## src/rtl/intr_pending.sv

```systemverilog
// Interrupt pending latch with a presentation handshake for an external
// 4-input priority encoder: pend accumulates requests, P3..P0 hold a masked snapshot.
module intr_pending #(
   parameter int EDGE_MODE = 1
) (
   input  logic       clk,
   input  logic       rst,
   input  logic [3:0] irq,
   input  logic [3:0] mask,
   output logic       P3,
   output logic       P2,
   output logic       P1,
   output logic       P0,
   input  logic       O1,
   input  logic       O0,
   output logic       irq_valid,
   input  logic       irq_ack,
   output logic [1:0] ack_idx,
   output logic [3:0] ovr
);

   typedef enum logic [1:0] {IDLE, PRESENT, HOLD} state_t;

   state_t     state, state_nxt;
   logic [3:0] pend, irq_d, snap;
   logic [3:0] new_req, clr, pend_nxt, ovr_nxt, snap_nxt;
   logic [1:0] enc, ack_idx_nxt;

   assign enc     = {O1, O0};
   assign new_req = (EDGE_MODE != 0) ? (irq & ~irq_d) : irq;

   always_comb begin
      state_nxt   = state;
      snap_nxt    = snap;
      clr         = 4'b0000;
      ack_idx_nxt = ack_idx;
      case (state)
         IDLE: begin
            snap_nxt = pend & mask;
            if ((pend & mask) != 4'b0000) state_nxt = PRESENT;
         end
         PRESENT: begin
            if (irq_ack) begin
               clr         = 4'b0001 << enc;
               ack_idx_nxt = enc;
               state_nxt   = HOLD;
            end
         end
         HOLD: begin
            snap_nxt  = pend & mask;
            state_nxt = IDLE;
         end
         default: state_nxt = IDLE;
      endcase
   end

   // A request landing on the channel being acknowledged survives (set wins)
   // and counts as an overrun, since that channel was still pending.
   assign pend_nxt = (pend & ~clr) | new_req;
   assign ovr_nxt  = (ovr & ~clr) | (new_req & pend);

   always_ff @(posedge clk) begin
      if (rst) begin
         state     <= IDLE;
         pend      <= 4'b0000;
         irq_d     <= 4'b0000;
         ovr       <= 4'b0000;
         snap      <= 4'b0000;
         ack_idx   <= 2'b00;
         irq_valid <= 1'b0;
      end else begin
         state     <= state_nxt;
         pend      <= pend_nxt;
         irq_d     <= irq;
         ovr       <= ovr_nxt;
         snap      <= snap_nxt;
         ack_idx   <= ack_idx_nxt;
         irq_valid <= (state_nxt == PRESENT);
      end
   end

   assign P3 = snap[3];
   assign P2 = snap[2];
   assign P1 = snap[1];
   assign P0 = snap[0];

endmodule
```

## config.mk

```make
export PLATFORM = ihp-sg13g2
export DESIGN_NAME = intr_pending
export DESIGN_NICKNAME = d
export VERILOG_FILES = /design/src/rtl/intr_pending.sv
export SDC_FILE = /design/constraint.sdc
export NUM_CORES = 1
export LEC_CHECK = 0
export ABC_AREA = 1
export BUFFER_PORTS_ARGS = -buffer_cell sg13g2_buf_4
export CAP_MARGIN = 20
export CORE_AREA = 18 18 81 84
export DETAILED_ROUTE_END_ITERATION = 10
export DIE_AREA = 0 0 99 102
export PLACE_DENSITY = 0.66
export SLEW_MARGIN = 20
export SYNTH_ARGS = -nofsm -noshare
export SYNTH_HDL_FRONTEND = slang
export SYNTH_SLANG_ARGS = --single-unit
export TNS_END_PERCENT = 1
```

## constraint.sdc

```tcl
create_clock -name clk -period 2.1 [get_ports clk]
set_input_delay 0.105 -clock clk [delete_from_list [all_inputs] [get_ports clk]]
set_output_delay 0.105 -clock clk [all_outputs]
set_load 0.02 [all_outputs]
```

## ihp-sg13g2_excerpts/config.mk

```make
# Excerpt of ihp-sg13g2/config.mk
# The design's config.mk overrides what is set with ?=.
export DONT_USE_CELLS += \
sg13g2_lgcp_1 \
sg13g2_sighold \
sg13g2_slgcp_1 \
sg13g2_dfrbp_2
export IO_PLACER_V ?= Metal2
export IO_PLACER_H ?= Metal3
export CORE_MARGIN ?= 17.5
export PLACE_DENSITY ?= 0.65
export MIN_ROUTING_LAYER    ?= Metal2
export MAX_ROUTING_LAYER    ?= Metal5
```

## ihp-sg13g2_excerpts/tech.lef

```lef
# Excerpt of ihp-sg13g2/lef/sg13g2_tech.lef
LAYER Metal1
  TYPE ROUTING ;
  DIRECTION HORIZONTAL ;
  PITCH 0.42 ;
  WIDTH 0.16 ;
END Metal1
LAYER Metal2
  TYPE ROUTING ;
  DIRECTION VERTICAL ;
  PITCH 0.48 ;
  WIDTH 0.20 ;
END Metal2
LAYER Metal3
  TYPE ROUTING ;
  DIRECTION HORIZONTAL ;
  PITCH 0.42 ;
  WIDTH 0.20 ;
END Metal3
LAYER Metal4
  TYPE ROUTING ;
  DIRECTION VERTICAL ;
  PITCH 0.48 ;
  WIDTH 0.20 ;
END Metal4
LAYER Metal5
  TYPE ROUTING ;
  DIRECTION HORIZONTAL ;
  PITCH 0.42 ;
  WIDTH 0.20 ;
END Metal5
# Excerpt of ihp-sg13g2/lef/sg13g2_stdcell.lef
SITE CoreSite
  CLASS CORE ;
  SIZE 0.48 BY 3.78 ;
END CoreSite
```

## ihp-sg13g2_excerpts/setRC.tcl

```tcl
# Excerpt of ihp-sg13g2/setRC.tcl
# Resistance in kohm and capacitance in pF, per um of wire. Final timing uses extracted values instead.
set_layer_rc -layer Metal2 -resistance 2.53519E-03 -capacitance 1.69121E-04
set_layer_rc -layer Metal3 -resistance 1.54329E-03 -capacitance 1.82832E-04
set_layer_rc -layer Metal4 -resistance 6.31424E-04 -capacitance 1.66454E-04
set_layer_rc -layer Metal5 -resistance 6.84051E-04 -capacitance 8.57431E-05
set_wire_rc -signal -resistance 2.07259E-03 -capacitance 1.73072E-04
set_wire_rc -clock -resistance 2.48603E-03 -capacitance 1.44812E-04
```

## ihp-sg13g2_excerpts/cells.lib

```liberty
/* Excerpt of the cell library that the flow read, with its values unchanged. It holds, for a
   selection of cell families, the type with the most instances after synthesis of the first run. It
   also covers part of the worst setup path after synthesis of the first run. Some of that path's
   arcs have their delay table, in full. Further tables are examples, with their first few index
   points only. Other cells, attributes and tables are omitted. */
/* ihp-sg13g2/lib/sg13g2_stdcell_typ_1p20V_25C.lib */
library (sg13g2_stdcell_typ_1p20V_25C) {
  delay_model : table_lookup;
  capacitive_load_unit (1,pf);
  leakage_power_unit : "1pW";
  time_unit : "1ns";
  voltage_unit : "1V";
  nom_temperature : 25;
  nom_voltage : 1.2;
  operating_conditions (sg13g2_stdcell_typ_1p20V_25C) {
    process : 1;
    temperature : 25;
    voltage : 1.2;
  }
  power_lut_template (POWER_7x7ds1) {
    variable_1 : input_transition_time;
    variable_2 : total_output_net_capacitance;
  }
  lu_table_template (TIMING_DELAY_7x7ds1) {
    variable_1 : input_net_transition;
    variable_2 : total_output_net_capacitance;
  }
  power_lut_template (passive_POWER_7x1ds1) {
    variable_1 : input_transition_time;
  }
  cell (sg13g2_a21oi_1) {
    area : 9.072;
    cell_leakage_power : 114.477;
    pin (Y) {
      direction : "output";
      function : "!((A1*A2)+B1)";
    }
    pin (A1) {
      direction : "input";
      capacitance : 0.00301392;
      rise_capacitance : 0.00298592;
      fall_capacitance : 0.00304192;
    }
    pin (A2) {
      direction : "input";
      capacitance : 0.00304949;
      rise_capacitance : 0.00309582;
      fall_capacitance : 0.00300316;
    }
    pin (B1) {
      direction : "input";
      capacitance : 0.00287829;
      rise_capacitance : 0.0029488;
      fall_capacitance : 0.00280779;
    }
  }
  cell (sg13g2_a21oi_2) {
    area : 14.5152;
    pin (Y) {
      direction : "output";
      function : "!((A1*A2)+B1)";
      timing () {
        related_pin : "A1";
        timing_sense : negative_unate;
        timing_type : combinational;
        cell_fall (TIMING_DELAY_7x7ds1) {
          index_1 ("0.0186, 0.0966, 0.174, 0.3294, 0.6408, 1.263, 2.5074");
          index_2 ("0.001, 0.0468, 0.078, 0.1296, 0.216, 0.36, 0.6");
          values ( \
            "0.0360945, 0.133629, 0.197825, 0.303535, 0.480483, 0.774502, 1.26474", \
            "0.0637239, 0.17566, 0.240317, 0.346135, 0.522742, 0.817585, 1.30751", \
            "0.0806653, 0.212489, 0.280869, 0.38807, 0.564745, 0.85905, 1.34941", \
            "0.103948, 0.270867, 0.350547, 0.467041, 0.647822, 0.942339, 1.43191", \
            "0.136403, 0.357858, 0.45845, 0.598073, 0.801582, 1.10925, 1.60085", \
            "0.179835, 0.48178, 0.614215, 0.795996, 1.04603, 1.40259, 1.93011", \
            "0.237309, 0.647697, 0.831107, 1.07427, 1.40553, 1.85557, 2.48591" \
          );
        }
      }
    }
    pin (A1) {
      direction : "input";
      capacitance : 0.00581304;
      rise_capacitance : 0.00575811;
      fall_capacitance : 0.00586796;
    }
    pin (A2) {
      direction : "input";
      capacitance : 0.00608028;
      rise_capacitance : 0.00617136;
      fall_capacitance : 0.0059892;
    }
    pin (B1) {
      direction : "input";
      capacitance : 0.00564011;
      rise_capacitance : 0.00578165;
      fall_capacitance : 0.00549856;
    }
  }
  cell (sg13g2_dfrbpq_1) {
    area : 48.9888;
    cell_leakage_power : 510.516;
    pin (Q) {
      direction : "output";
      function : "IQ";
    }
    pin (CLK) {
      direction : "input";
      capacitance : 0.00276968;
      rise_capacitance : 0.00296935;
      fall_capacitance : 0.00253673;
      internal_power () {
        rise_power (passive_POWER_7x1ds1) {
          index_1 ("0.0186, 0.0966");
          values ( \
            "0.0110468, 0.0106605" \
          );
        }
      }
    }
    pin (D) {
      direction : "input";
      capacitance : 0.00141962;
      rise_capacitance : 0.00140953;
      fall_capacitance : 0.00142972;
    }
    pin (RESET_B) {
      direction : "input";
      capacitance : 0.00508666;
      rise_capacitance : 0.00509659;
      fall_capacitance : 0.00507838;
    }
    ff (IQ,IQN) {
      clear : "RESET_B'";
      clocked_on : "CLK";
      next_state : "D";
    }
  }
  cell (sg13g2_inv_1) {
    area : 5.4432;
    cell_leakage_power : 63.0032;
    pin (Y) {
      direction : "output";
      function : "!(A)";
    }
    pin (A) {
      direction : "input";
      capacitance : 0.00286745;
      rise_capacitance : 0.0029192;
      fall_capacitance : 0.00281571;
    }
  }
  cell (sg13g2_nand2_1) {
    area : 7.2576;
    cell_leakage_power : 81.2456;
    pin (Y) {
      direction : "output";
      function : "!(A*B)";
      internal_power () {
        related_pin : "B";
        rise_power (POWER_7x7ds1) {
          index_1 ("0.0186, 0.0966");
          index_2 ("0.001, 0.0234, 0.039");
          values ( \
            "0.00191815, 0.00206323, 0.00203896", \
            "0.00176814, 0.00192937, 0.00193448" \
          );
        }
      }
    }
    pin (A) {
      direction : "input";
      capacitance : 0.00288593;
      rise_capacitance : 0.00292764;
      fall_capacitance : 0.00284422;
    }
    pin (B) {
      direction : "input";
      capacitance : 0.00297812;
      rise_capacitance : 0.00309603;
      fall_capacitance : 0.0028602;
    }
  }
  cell (sg13g2_nor2b_2) {
    area : 12.7008;
    pin (Y) {
      direction : "output";
      function : "!(A+!B_N)";
      timing () {
        related_pin : "A";
        timing_sense : negative_unate;
        timing_type : combinational;
        cell_rise (TIMING_DELAY_7x7ds1) {
          index_1 ("0.0186, 0.0966, 0.174, 0.3294, 0.6408, 1.263, 2.5074");
          index_2 ("0.001, 0.0468, 0.078, 0.1296, 0.216, 0.36, 0.6");
          values ( \
            "0.0307219, 0.166918, 0.257092, 0.405377, 0.653767, 1.06762, 1.75655", \
            "0.0513053, 0.202243, 0.292557, 0.441398, 0.690123, 1.10406, 1.79484", \
            "0.0617032, 0.235822, 0.327424, 0.476224, 0.724669, 1.13937, 1.82792", \
            "0.0761514, 0.293664, 0.394833, 0.548381, 0.797729, 1.21153, 1.90119", \
            "0.0947806, 0.380969, 0.505954, 0.681406, 0.944173, 1.36145, 2.05083", \
            "0.118572, 0.500238, 0.662401, 0.883606, 1.19224, 1.64553, 2.34493", \
            "0.148311, 0.654464, 0.874507, 1.16672, 1.56439, 2.11179, 2.89584" \
          );
        }
      }
    }
    pin (A) {
      direction : "input";
      capacitance : 0.00567165;
      rise_capacitance : 0.00582798;
      fall_capacitance : 0.00551533;
    }
    pin (B_N) {
      direction : "input";
      capacitance : 0.00268047;
      rise_capacitance : 0.00272502;
      fall_capacitance : 0.00263592;
    }
  }
}
```

== Word level (Yosys, flattened, before mapping) ==
Index checks and enable logic that the tools add are counted.

* Register bits after elaboration: 21
* Output and inout bits: 11
* Word-level logic and storage cells: 29
* Bits of input ports: 13

* Multiplexer cells: 5
* Bitwise operators: 9
* Shift-type cells: 1
* Eq/ne operators: 3
* Reduce and logical (&&, ||, !) cells: 4

{| class="wikitable"
|+ Operators with widths
! cell !! number
|-
| $and 4x4->4 || 5
|-
| $mux 4 || 2
|-
| $not 4->4 || 2
|-
| $or 4x4->4 || 2
|-
| $eq 2x1->1 const B || 2
|-
| $mux 2 || 2
|-
| $pmux 2 s2 || 1
|-
| $reduce_bool 4->1 || 1
|-
| $shl 1x2->4 const A || 1
|-
| $eq 2x2->1 const B || 1
|-
| $logic_not 2->1 || 1
|-
| $reduce_and 2->1 || 1
|-
| $reduce_or 2->1 || 1
|}

== Logic depth before layout (Yosys ltp) ==
Gate-level depths: netlist of the first run.

* Depth in word-level cells: 6
* Depth in mapped cells: 5
* Gate-level depth less buffers: 5

== Worst setup path before layout of the first run ==
No wires, ideal clock.

* Path type: flip-flop to flip-flop
* From: register irq_valid (netlist name)
* To: register ovr[3]
* Arrival: 0.663 ns
* Library setup time: 0.127 ns
* Slack: 1.310 ns
* Data required time: 1.973 ns
* Path buffers: 0
* Cell stages (with the launch flop): 6
* Path through: dfrbpq_1 nand2_2 nor2b_2 nand3_1 nand2_1 a21oi_2

{| class="wikitable"
|+ RTL lines
! element !! line !! RTL
|-
| end signal, assigned || 75 || <nowiki>ovr <= ovr_nxt;</nowiki>
|-
| end, declared || 19 || <nowiki>output logic [3:0] ovr</nowiki>
|}

== Cells and area after synthesis of the first run, for the excerpt's cell types ==
{| class="wikitable"
|+ Instances and area
! cell !! number !! area of all instances (um^2)
|-
| dfrbpq_1 || 20 || 979.8
|-
| nand2_1 || 16 || 116.1
|-
| a21oi_1 || 12 || 108.9
|-
| inv_1 || 9 || 49.0
|-
| a21oi_2 || 2 || 29.0
|-
| nor2b_2 || 1 || 12.7
|-
| types not in the excerpt (10) || 27 || 241.3
|-
| all cells || 87 || 1536.8
|}

== Cell delays on the worst setup path before layout of the first run ==
No wires, ideal clock.

* Path type: flip-flop to flip-flop
* Launch clock arrival: 0.0000 ns

{| class="wikitable"
|+ Arc by arc
! cell !! arc !! transitions !! slew at the input (ns) !! load (pF) !! arc delay (ns) !! output arrival (ns)
|-
| dfrbpq_1 || CLK->Q || rise->rise || 0.0000 || 0.0344 || 0.2430 || 0.2430
|-
| nand2_2 || A->Y || rise->fall || 0.1472 || 0.0112 || 0.0868 || 0.3298
|-
| nor2b_2 || A->Y || fall->rise || 0.0661 || 0.0249 || 0.1190 || 0.4488
|-
| nand3_1 || A->Y || rise->fall || 0.1240 || 0.0057 || 0.1075 || 0.5563
|-
| nand2_1 || A->Y || fall->rise || 0.0875 || 0.0058 || 0.0590 || 0.6153
|-
| a21oi_2 || A1->Y || rise->fall || 0.0478 || 0.0014 || 0.0474 || 0.6627
|}

* Arrival: 0.6627 ns
* Data required time: 1.9731 ns
* Slack: 1.3104 ns

==> results of run 1 <==
report_power, final:
| part | switching [mW] | internal [mW] |
|---|---|---|
| clock | 0.0787 | 0.0474 |
| combinational | 0.0429 | 0.0397 |
| sequential | 0.0107 | 0.544 |
metrics by stage:
stage                     hold WS [ns]  instance area (sq um)
after floorplan                  0.158                   1670
after global placement           0.257                   2010
after detailed placement         0.261                   2010
after CTS                       0.0487                   2050
after global routing            0.0372                   2050
final                           0.0531                   2050
layer usage:
metal / up-vias / wire [um] / GRT usage (%)
Metal1: 374 / - / -
Metal5: - / 0 / 0
Metal3: 6 / 1260 / 7.02
Metal2: 284 / 1390 / 10.2
Metal4: 0 / 20 / 0
path summary, 6_finish.rpt:
| check | startpoint | endpoint | depth (start not counted) | slack [ns] |
|---|---|---|---|---|
| max reg2reg | irq_valid | ovr[3] | 5 | 1.25 |
| min | rst | pend[0] | 2 | 0.05 |
| min reg2reg | state[1] | state[1] | 1 | 0.28 |
| max | irq_valid | ovr[3] | 5 | 1.25 |
worst register-to-register path, delay by kind of cell (launching register included):
family | cells | stage delay [ns]
simple gates | 4 | 0.43
flops | 1 | 0.24
compound gates | 1 | 0.05
state kept, by name (all words and copies together), names as in the netlist:
register,flops
ack_idx,2
irq_d,4
irq_valid,1
ovr,4
pend,4
snap,4
state,1
cell type report:
cell class | count | area [sq um] | share of cell area, %
clock buffer | 5 | 45.4 | 2.21
inverter | 10 | 56.2 | 2.74
multi-input combinational | 55 | 486 | 23.7
sequential | 20 | 980 | 47.7
tie | 20 | 145 | 7.07
timing repair buffer | 24 | 341 | 16.6
logic make-up after synthesis:
family | share of synthesized area, %
AO/OA/AOI/OAI | 12.8
buffers and inverters | 4.13
flip-flops | 63.8
other | 0.472
AND/OR/NAND/NOR | 18.9
cells in the final DEF, fill, tap and decap left out, drive strengths merged:
master	Yosys	routed
buf	1	29
nor2	2	2
a21oi	14	14
dfrbpq	20	20
nand2	17	17
nor2b	5	5
inv	10	10
tiehi	1	20
nand3	10	10
nor3	1	1
o21ai	5	5
a21o	1	1
==> results.cfg, run 1 <==
[global_routing]
antenna_found_initial = 0
overflow = 0
grt_max_degree = 9
grt_pass1_wl_mm = 4.48
grt_use_total_pct = 4.24
first_global_vias = 704

[sta]
fin_crit_sh_pct = 40.5
hold_violations = 0
final-setup-viol-count = 0
setup-tns-final_ns = 0
maxSlewViolCount = 0
worst_pin_slew_ns = 0.183
drv_fanout = 0
rsz0062_at_grt = no
maxSlewHeadroom_pct = 92.7
skew_ns = 0.00330
fmaxAchievable_mhz = 1180
fin_crit_ns = 0.850
fin_ws_ns = 1.25

[power_and_ir_drop]
powerDensity_mw_per_mm2 = 372
power_uw = 764
vdd_ir_drop_max_mv = 5.88
leakagePower_nw = 133

[layout]
final_cells = 134
drive_gt1_share_pct = 24.6
fin_nets = 149
area_growth_syn_to_layout_pct = 33.6
n_antenna_cell = 0
fin_util_pct = 51.2
fillers = 233

[setup_path]
crit_fanout = 8
worst_ep_required_time_ns = 2.17
crit_path_end_kind = flip-flop
startpoint_type = flip-flop
crit_chain = nand2_2, nor2b_2, nand3_1, nand2_1, a21oi_2
path_delay_family = simple AND/OR/NAND/NOR gates
path_buf_inv = 0
worstPathArrival_ns = 0.92
slowest_stage = dfrbpq_1
critPathKind = flip-flop to flip-flop
critPathMaxStageDelay_ns = 0.24

[floorplan]
initial_core_util_pct = 38.3
dieArea_sq_mm = 0.0101
dieHeight_um = 102
core_area_sq_mm = 0.00401
rows = 17
io_pins = 24
tap_cells = 0
die_w_um = 99

[yosys]
synth_top_area_share_pct = 63.8
synth_seq_cells = 20
yosysTopAreaCell = dfrbpq_1
yosysWarnings = 1
synthTopCellsByCount = 20 x dfrbpq_1, 16 x nand2_1, 12 x a21oi_1
synthFlopType = dfrbpq_1
ys_types = 16
seq_area_frac_synth_pct = 63.8
postSynthCellCount = 87
syn_area_sq_mm = 0.00154
synthTopCellsByArea = dfrbpq_1 64%, nand2_1 7.6%, a21oi_1 7.1%, nand3_1 5.9%, inv_1 3.2%
synth.most_common_cell = dfrbpq_1
synth.avg_cell_area_sq_um = 17.7

[route]
drtAntennaViolNets = 0
vias = 664
wl_per_cell_um = 19.9
first_iter_violations = 29
drt_pass1_iterations = 4
drc = 0
routed_wl_mm = 2.67
routed_via_density = 4.96

[clock_tree]
cts_setup_buffers = 0
cts_tree = built
clk_pin_slew_worst_paths_ns = 0.06
clk_latency_ns = 0.19
cts-root-buf = buf_2
clockBufferDepth = 2
htreeDepth = 2
hold_buffers = 0
clock-sinks = 20
cts-buffers-inserted = 5
ctsResizeCount = 0

[placed_design]
place_ws_ns = 1.26
dp.cells = 129
gp_congestion = 0.473
io_buffers = 23
hpwl_mm = 2.16

[flow_run]
drv_cap = 0

[run_status]
outcome = completed

[hold_path]
hold_path_class = input pin to flip-flop
Power figures use the tool's default switching activity.
==> run 2, diff against run 1 <==
- ABC_AREA: 1 -> 0
- PLACE_DENSITY: 0.66 -> 0.69
- clock period: 2.1 -> 0.9 ns (I/O delays scaled with it)
==> results.cfg, run 2 <==
[run_status]
outcome = completed

[clock_tree]
htreeDepth = 2
cts-root-buf = buf_2
clk_latency_ns = 0.19
cts_tree = built
clockBufferDepth = 2
cts-buffers-inserted = 5
clock-sinks = 20
clk_pin_slew_worst_paths_ns = 0.06

[layout]
seq_area_sq_um = 980
drive_gt1_share_pct = 23.6
n_antenna_cell = 0
postLayoutCellArea_sq_mm = 0.00227
final_cell_mix = 24 x buf_4, 20 x dfrbpq_1, 20 x tiehi, 15 x nand2b_1
fin_nets = 159
final_common_cell = buf_4
multiInputGateArea_sq_um = 631
area_growth_syn_to_layout_pct = 37.5
fillers = 222

[route]
wl_per_cell_um = 19.4
vias = 697
drc = 0
routed_wl_mm = 2.79
first_iter_violations = 44
drtAntennaViolNets = 0
routed_via_density = 4.84
drt_pass1_iterations = 4

[yosys]
yosysWarnings = 1
synthTopCellsByCount = 20 x dfrbpq_1, 15 x nand2b_1, 8 x nand3b_1, 8 x nor2b_1, 8 x o21ai_1
synthFlopType = dfrbpq_1
ys_types = 18
syn_area_sq_mm = 0.00165
synth_seq_cells = 20
synth.most_common_cell = dfrbpq_1
yosysTopAreaCell = dfrbpq_1
synth.avg_cell_area_sq_um = 18.4
seq_area_frac_synth_pct = 59.3
synth_top_area_share_pct = 59.3
synthTopCellsByArea = dfrbpq_1 59%, nand2b_1 8.2%, nand3b_1 6.1%, nor2b_1 4.4%, o21ai_1 4.4%
postSynthCellCount = 90

[hold_path]
hold_path_class = input pin to flip-flop
hp-start = irq_ack
min_path_cells = 3
whs_endpoint = state[1]

[placed_design]
io_buffers = 23
gp_congestion = 0.471
dpl_cell_area_sq_mm = 0.00213
hpwl_mm = 2.24

[sta]
skew_ns = 0.00170
hold_ws_ns = 0.0183
worst_pin_slew_ns = 0.190
maxSlewViolCount = 0
hold_violations = 0
fin_crit_sh_pct = 93.2
setup-tns-final_ns = 0
final-setup-viol-count = 0
fin_crit_ns = 0.839
rsz0062_at_grt = no
fmaxAchievable_mhz = 1190
drv_fanout = 0
maxSlewHeadroom_pct = 92.4

[power_and_ir_drop]
power_mw = 1.80
switching_power_uw = 301
pwr-share-comb_pct = 12.1
vdd_ir_drop_max_mv = 5.33
pwr-share-seq_pct = 71.9
powerDensity_mw_per_mm2 = 792
intPower_mw = 1.50
switching_share_pct = 16.7
clkPwrFrac_pct = 16.1
leakagePower_nw = 122

[floorplan]
rows = 17
io_pins = 24
core_area_sq_mm = 0.00401
dieArea_sq_mm = 0.0101
dieHeight_um = 102
die_w_um = 99
tap_cells = 0
initial_core_util_pct = 41.2

[global_routing]
grt_max_degree = 9
grt_use_total_pct = 4.33
grt_pass1_wl_mm = 4.63
antenna_found_initial = 0
overflow = 0
first_global_vias = 742

[setup_path]
r2r-start = irq_valid
critPathKind = input pin to flip-flop
r2r_cells = 4
startpoint_type = input pin
reg2reg_setup_slack_ns = 0.14
worst_ep_required_time_ns = 0.98
crit_path_end_kind = flip-flop
worstPathArrival_ns = 0.92
worst_r2r_endpoint = ovr[2]
crit_fanout = 8

[flow_run]
drv_cap = 0
-- run 2: cell count changes after synthesis, moves of 2 or more --
cell / delta
nand3_1: -10
a21oi_1: -7
o21ai_1: +3
nand3b_1: +8
or2_1: +3
a221oi_1: +2
nand2b_1: +15
inv_1: -7
nor3_2: +2
nand2_1: -9
nor2b_1: +4
-- run 2: cell type report --
cell class / count / share of cell area, %
clock buffer: 5 / 2.00
inverter: 2 / 0.479
multi-input combinational: 64 / 27.8
sequential: 20 / 43.1
tie: 20 / 6.38
timing repair buffer: 33 / 20.3
-- run 2: kinds of logic after synthesis --
group	count (synthesis)	share of synthesized area [%]
compound gates	17	10.6
buf+inv	5	2.09
flops	20	59.3
other cells	1	0.439
simple gates	47	27.6
-- run 2: routing by layer --
| metal | routed length, um | track usage, % | share of wire [%] |
|---|---|---|---|
| Metal2 | 1590 | 11.1 | 57 |
| Metal3 | 1170 | 6.65 | 42 |
| Metal4 | 37 | 0 | 1.3 |
| Metal5 | 0 | 0 | 0 |
-- run 2: how the worst max path moves through the flow --
stage | from | depth (start not counted) | to
after floorplan | irq_valid | 3 | ack_idx[0]
after global placement | irq_valid | 3 | ack_idx[1]
after detailed placement | irq_valid | 3 | ovr[2]
after CTS | irq_valid | 3 | ovr[2]
after global routing | irq_valid | 2 | irq_valid
final | rst | 4 | irq_d[1]
-- run 2: power groups by stage --
stage	clock, mW	sequential [mW]	combinational, mW
final	0.289	1.29	0.218
after global placement	0	1.31	0.199
after floorplan	0	1.32	0.0978
after detailed placement	0	1.31	0.201
after CTS	0.305	1.29	0.212
after global routing	0.346	1.30	0.239
-- run 2: per-stage QoR --
step | utilization [%] | setup WS (ns) | instances
global placement | 53.2 | 0.0952 | 133
floorplan | - | 0.109 | 109
detailed placement | 53.2 | 0.0570 | 133
CTS | 55.9 | 0.0503 | 142
finish | 56.7 | 0.0611 | 144
global route | 56.7 | 0.0224 | 144
-- run 2: repair_timing --
item                       in CTS  in global routing
resized for setup               0                  0
setup endpoints to repair       0                  6
hold buffers                    4                  1
setup buffers                   0                  1
hold endpoints to repair        3                  1
-- run 2: critical path, stage by stage --
cell and delay, ns:
dlygate4sd3_1 0.37, buf_4 0.10, nor2b_1 0.05, dlygate4sd3_1 0.36
==> run 3, diff against run 2 <==
- CTS_CLUSTER_DIAMETER: not set -> 60
- RECOVER_POWER: not set -> 100
- TNS_END_PERCENT: 1 -> not set
==> results.cfg, run 3 (synthesized netlist as in run 2, its figures left out) <==
[placed_design]
io_buffers = 23
hpwl_mm = 2.24
gp_congestion = 0.471
dpl_cell_area_sq_mm = 0.00213

[clock_tree]
cts-root-buf = buf_2
ctsResizeCount = 0
cts-buffers-inserted = 5
htreeDepth = 2
cts_tree = built
clockBufferDepth = 2
clk_latency_ns = 0.19
clk_pin_slew_worst_paths_ns = 0.06
clock-sinks = 20

[global_routing]
grt_pass1_wl_mm = 4.63
grt_use_total_pct = 4.33
first_global_vias = 742
grt_max_degree = 9
overflow = 0
antenna_found_initial = 0

[setup_path]
path_delay_family = buffers and inverters
critPathKind = input pin to flip-flop
worst_ep_required_time_ns = 0.98
path_buf_inv = 3
critPathMaxStageDelay_ns = 0.37
worstPathArrival_ns = 0.91
setup.worst_path.start = rst
startpoint_type = input pin
crit_top_cell = dlygate4sd3_1
slowest_stage = dlygate4sd3_1
crit_fanout = 8
crit_chain = dlygate4sd3_1, buf_4, nor2b_1, dlygate4sd3_1
r2r-start = irq_valid
crit_path_end_kind = flip-flop

[layout]
n_antenna_cell = 0
area_growth_syn_to_layout_pct = 32.3
seq_area_sq_um = 980
postLayoutCellArea_sq_mm = 0.00219
multiInputGateArea_sq_um = 626
fin_nets = 159
final_cell_mix = 20 x dfrbpq_1, 20 x tiehi, 15 x nand2b_1, 15 x buf_1, 13 x buf_4
drive_gt1_share_pct = 14.6
fillers = 232

[power_and_ir_drop]
switching_power_uw = 301
vdd_ir_drop_max_mv = 5.28
switching_share_pct = 16.9
clkPwrFrac_pct = 16.3
pwr-share-seq_pct = 72.5
powerDensity_mw_per_mm2 = 815
leakagePower_nw = 125
intPower_mw = 1.48
pwr-share-comb_pct = 11.1

[sta]
setup-tns-final_ns = 0
fin_crit_sh_pct = 93.2
fmaxAchievable_mhz = 1190
worst_pin_slew_ns = 0.184
final-setup-viol-count = 0
rsz0062_at_grt = no
fin_crit_ns = 0.838
maxSlewHeadroom_pct = 92.6
hold_violations = 0
skew_ns = 0.00242
drv_fanout = 0
maxSlewViolCount = 0

[route]
routed_via_density = 4.86
routed_wl_mm = 2.80
drt_pass1_iterations = 5
drc = 0
wl_per_cell_um = 19.5
first_iter_violations = 34
vias = 700
drtAntennaViolNets = 0

[flow_run]
drv_cap = 0

[floorplan]
io_pins = 24
dieArea_sq_mm = 0.0101
tap_cells = 0
dieHeight_um = 102
core_area_sq_mm = 0.00401
initial_core_util_pct = 41.2
rows = 17
die_w_um = 99

[run_status]
outcome = completed

[hold_path]
hold_path_class = input pin to flip-flop
hp-start = irq_ack
==> run 3: worst min-delay path, stage by stage <==
cell     delay, ns
buf_4         0.06
nand2_1       0.04
nor2_1        0.03
==> run 3: final cells by class <==
cell class | count | share of cell area, %
multi-input combinational | 64 | 28.6
sequential | 20 | 44.8
inverter | 2 | 0.498
timing repair buffer | 33 | 17.3
clock buffer | 5 | 2.07
tie | 20 | 6.64
==> run 3: path summary, 6_finish.rpt <==
path                            endpoint  slack, ns  cells past startpoint
worst min-delay path            state[1]       0.02                      3
worst min register to register   snap[0]       0.30                      2
worst max register to register    ovr[2]       0.09                      4
worst max-delay path            irq_d[1]       0.06                      4
==> run 3: per-layer routing <==
layer	wire, um	track usage, %	vias to the layer above
Metal2	1580	11.1	283
Metal3	1180	6.65	11
Metal1	-	-	406
Metal4	44	0	0
Metal5	0	0	-
==> run 3: power groups by stage <==
stage | Combinational, mW | Clock, mW | Sequential [mW]
global placement | 0.199 | 0 | 1.31
detailed placement | 0.201 | 0 | 1.31
finish | 0.198 | 0.291 | 1.29
floorplan | 0.0978 | 0 | 1.32
global route | 0.220 | 0.346 | 1.30
CTS | 0.212 | 0.305 | 1.29
==> run 3: what timing repair did <==
action	in CTS	in global routing
setup buffers	0	1
hold endpoints to repair	3	1
endpoints found under the setup margin	0	6
hold buffers	4	1
==> run 3: per-stage QoR <==
| step | hold WS (ns) | setup slack (ns) | utilization (%) | power (mW) | std cells |
|---|---|---|---|---|---|
| 4_1_cts | 0.00843 | 0.0503 | 55.9 | 1.81 | 142 |
| 6_report | 0.0177 | 0.0616 | 54.5 | 1.78 | 144 |
| 3_3_place_gp | 0.198 | 0.0952 | 53.2 | 1.51 | 133 |
| 5_1_grt | 0.000772 | 0.0224 | 54.5 | 1.86 | 144 |
| 3_5_place_dp | 0.200 | 0.0570 | 53.2 | 1.52 | 133 |
| 2_1_floorplan | 0.130 | 0.109 | - | 1.42 | 109 |
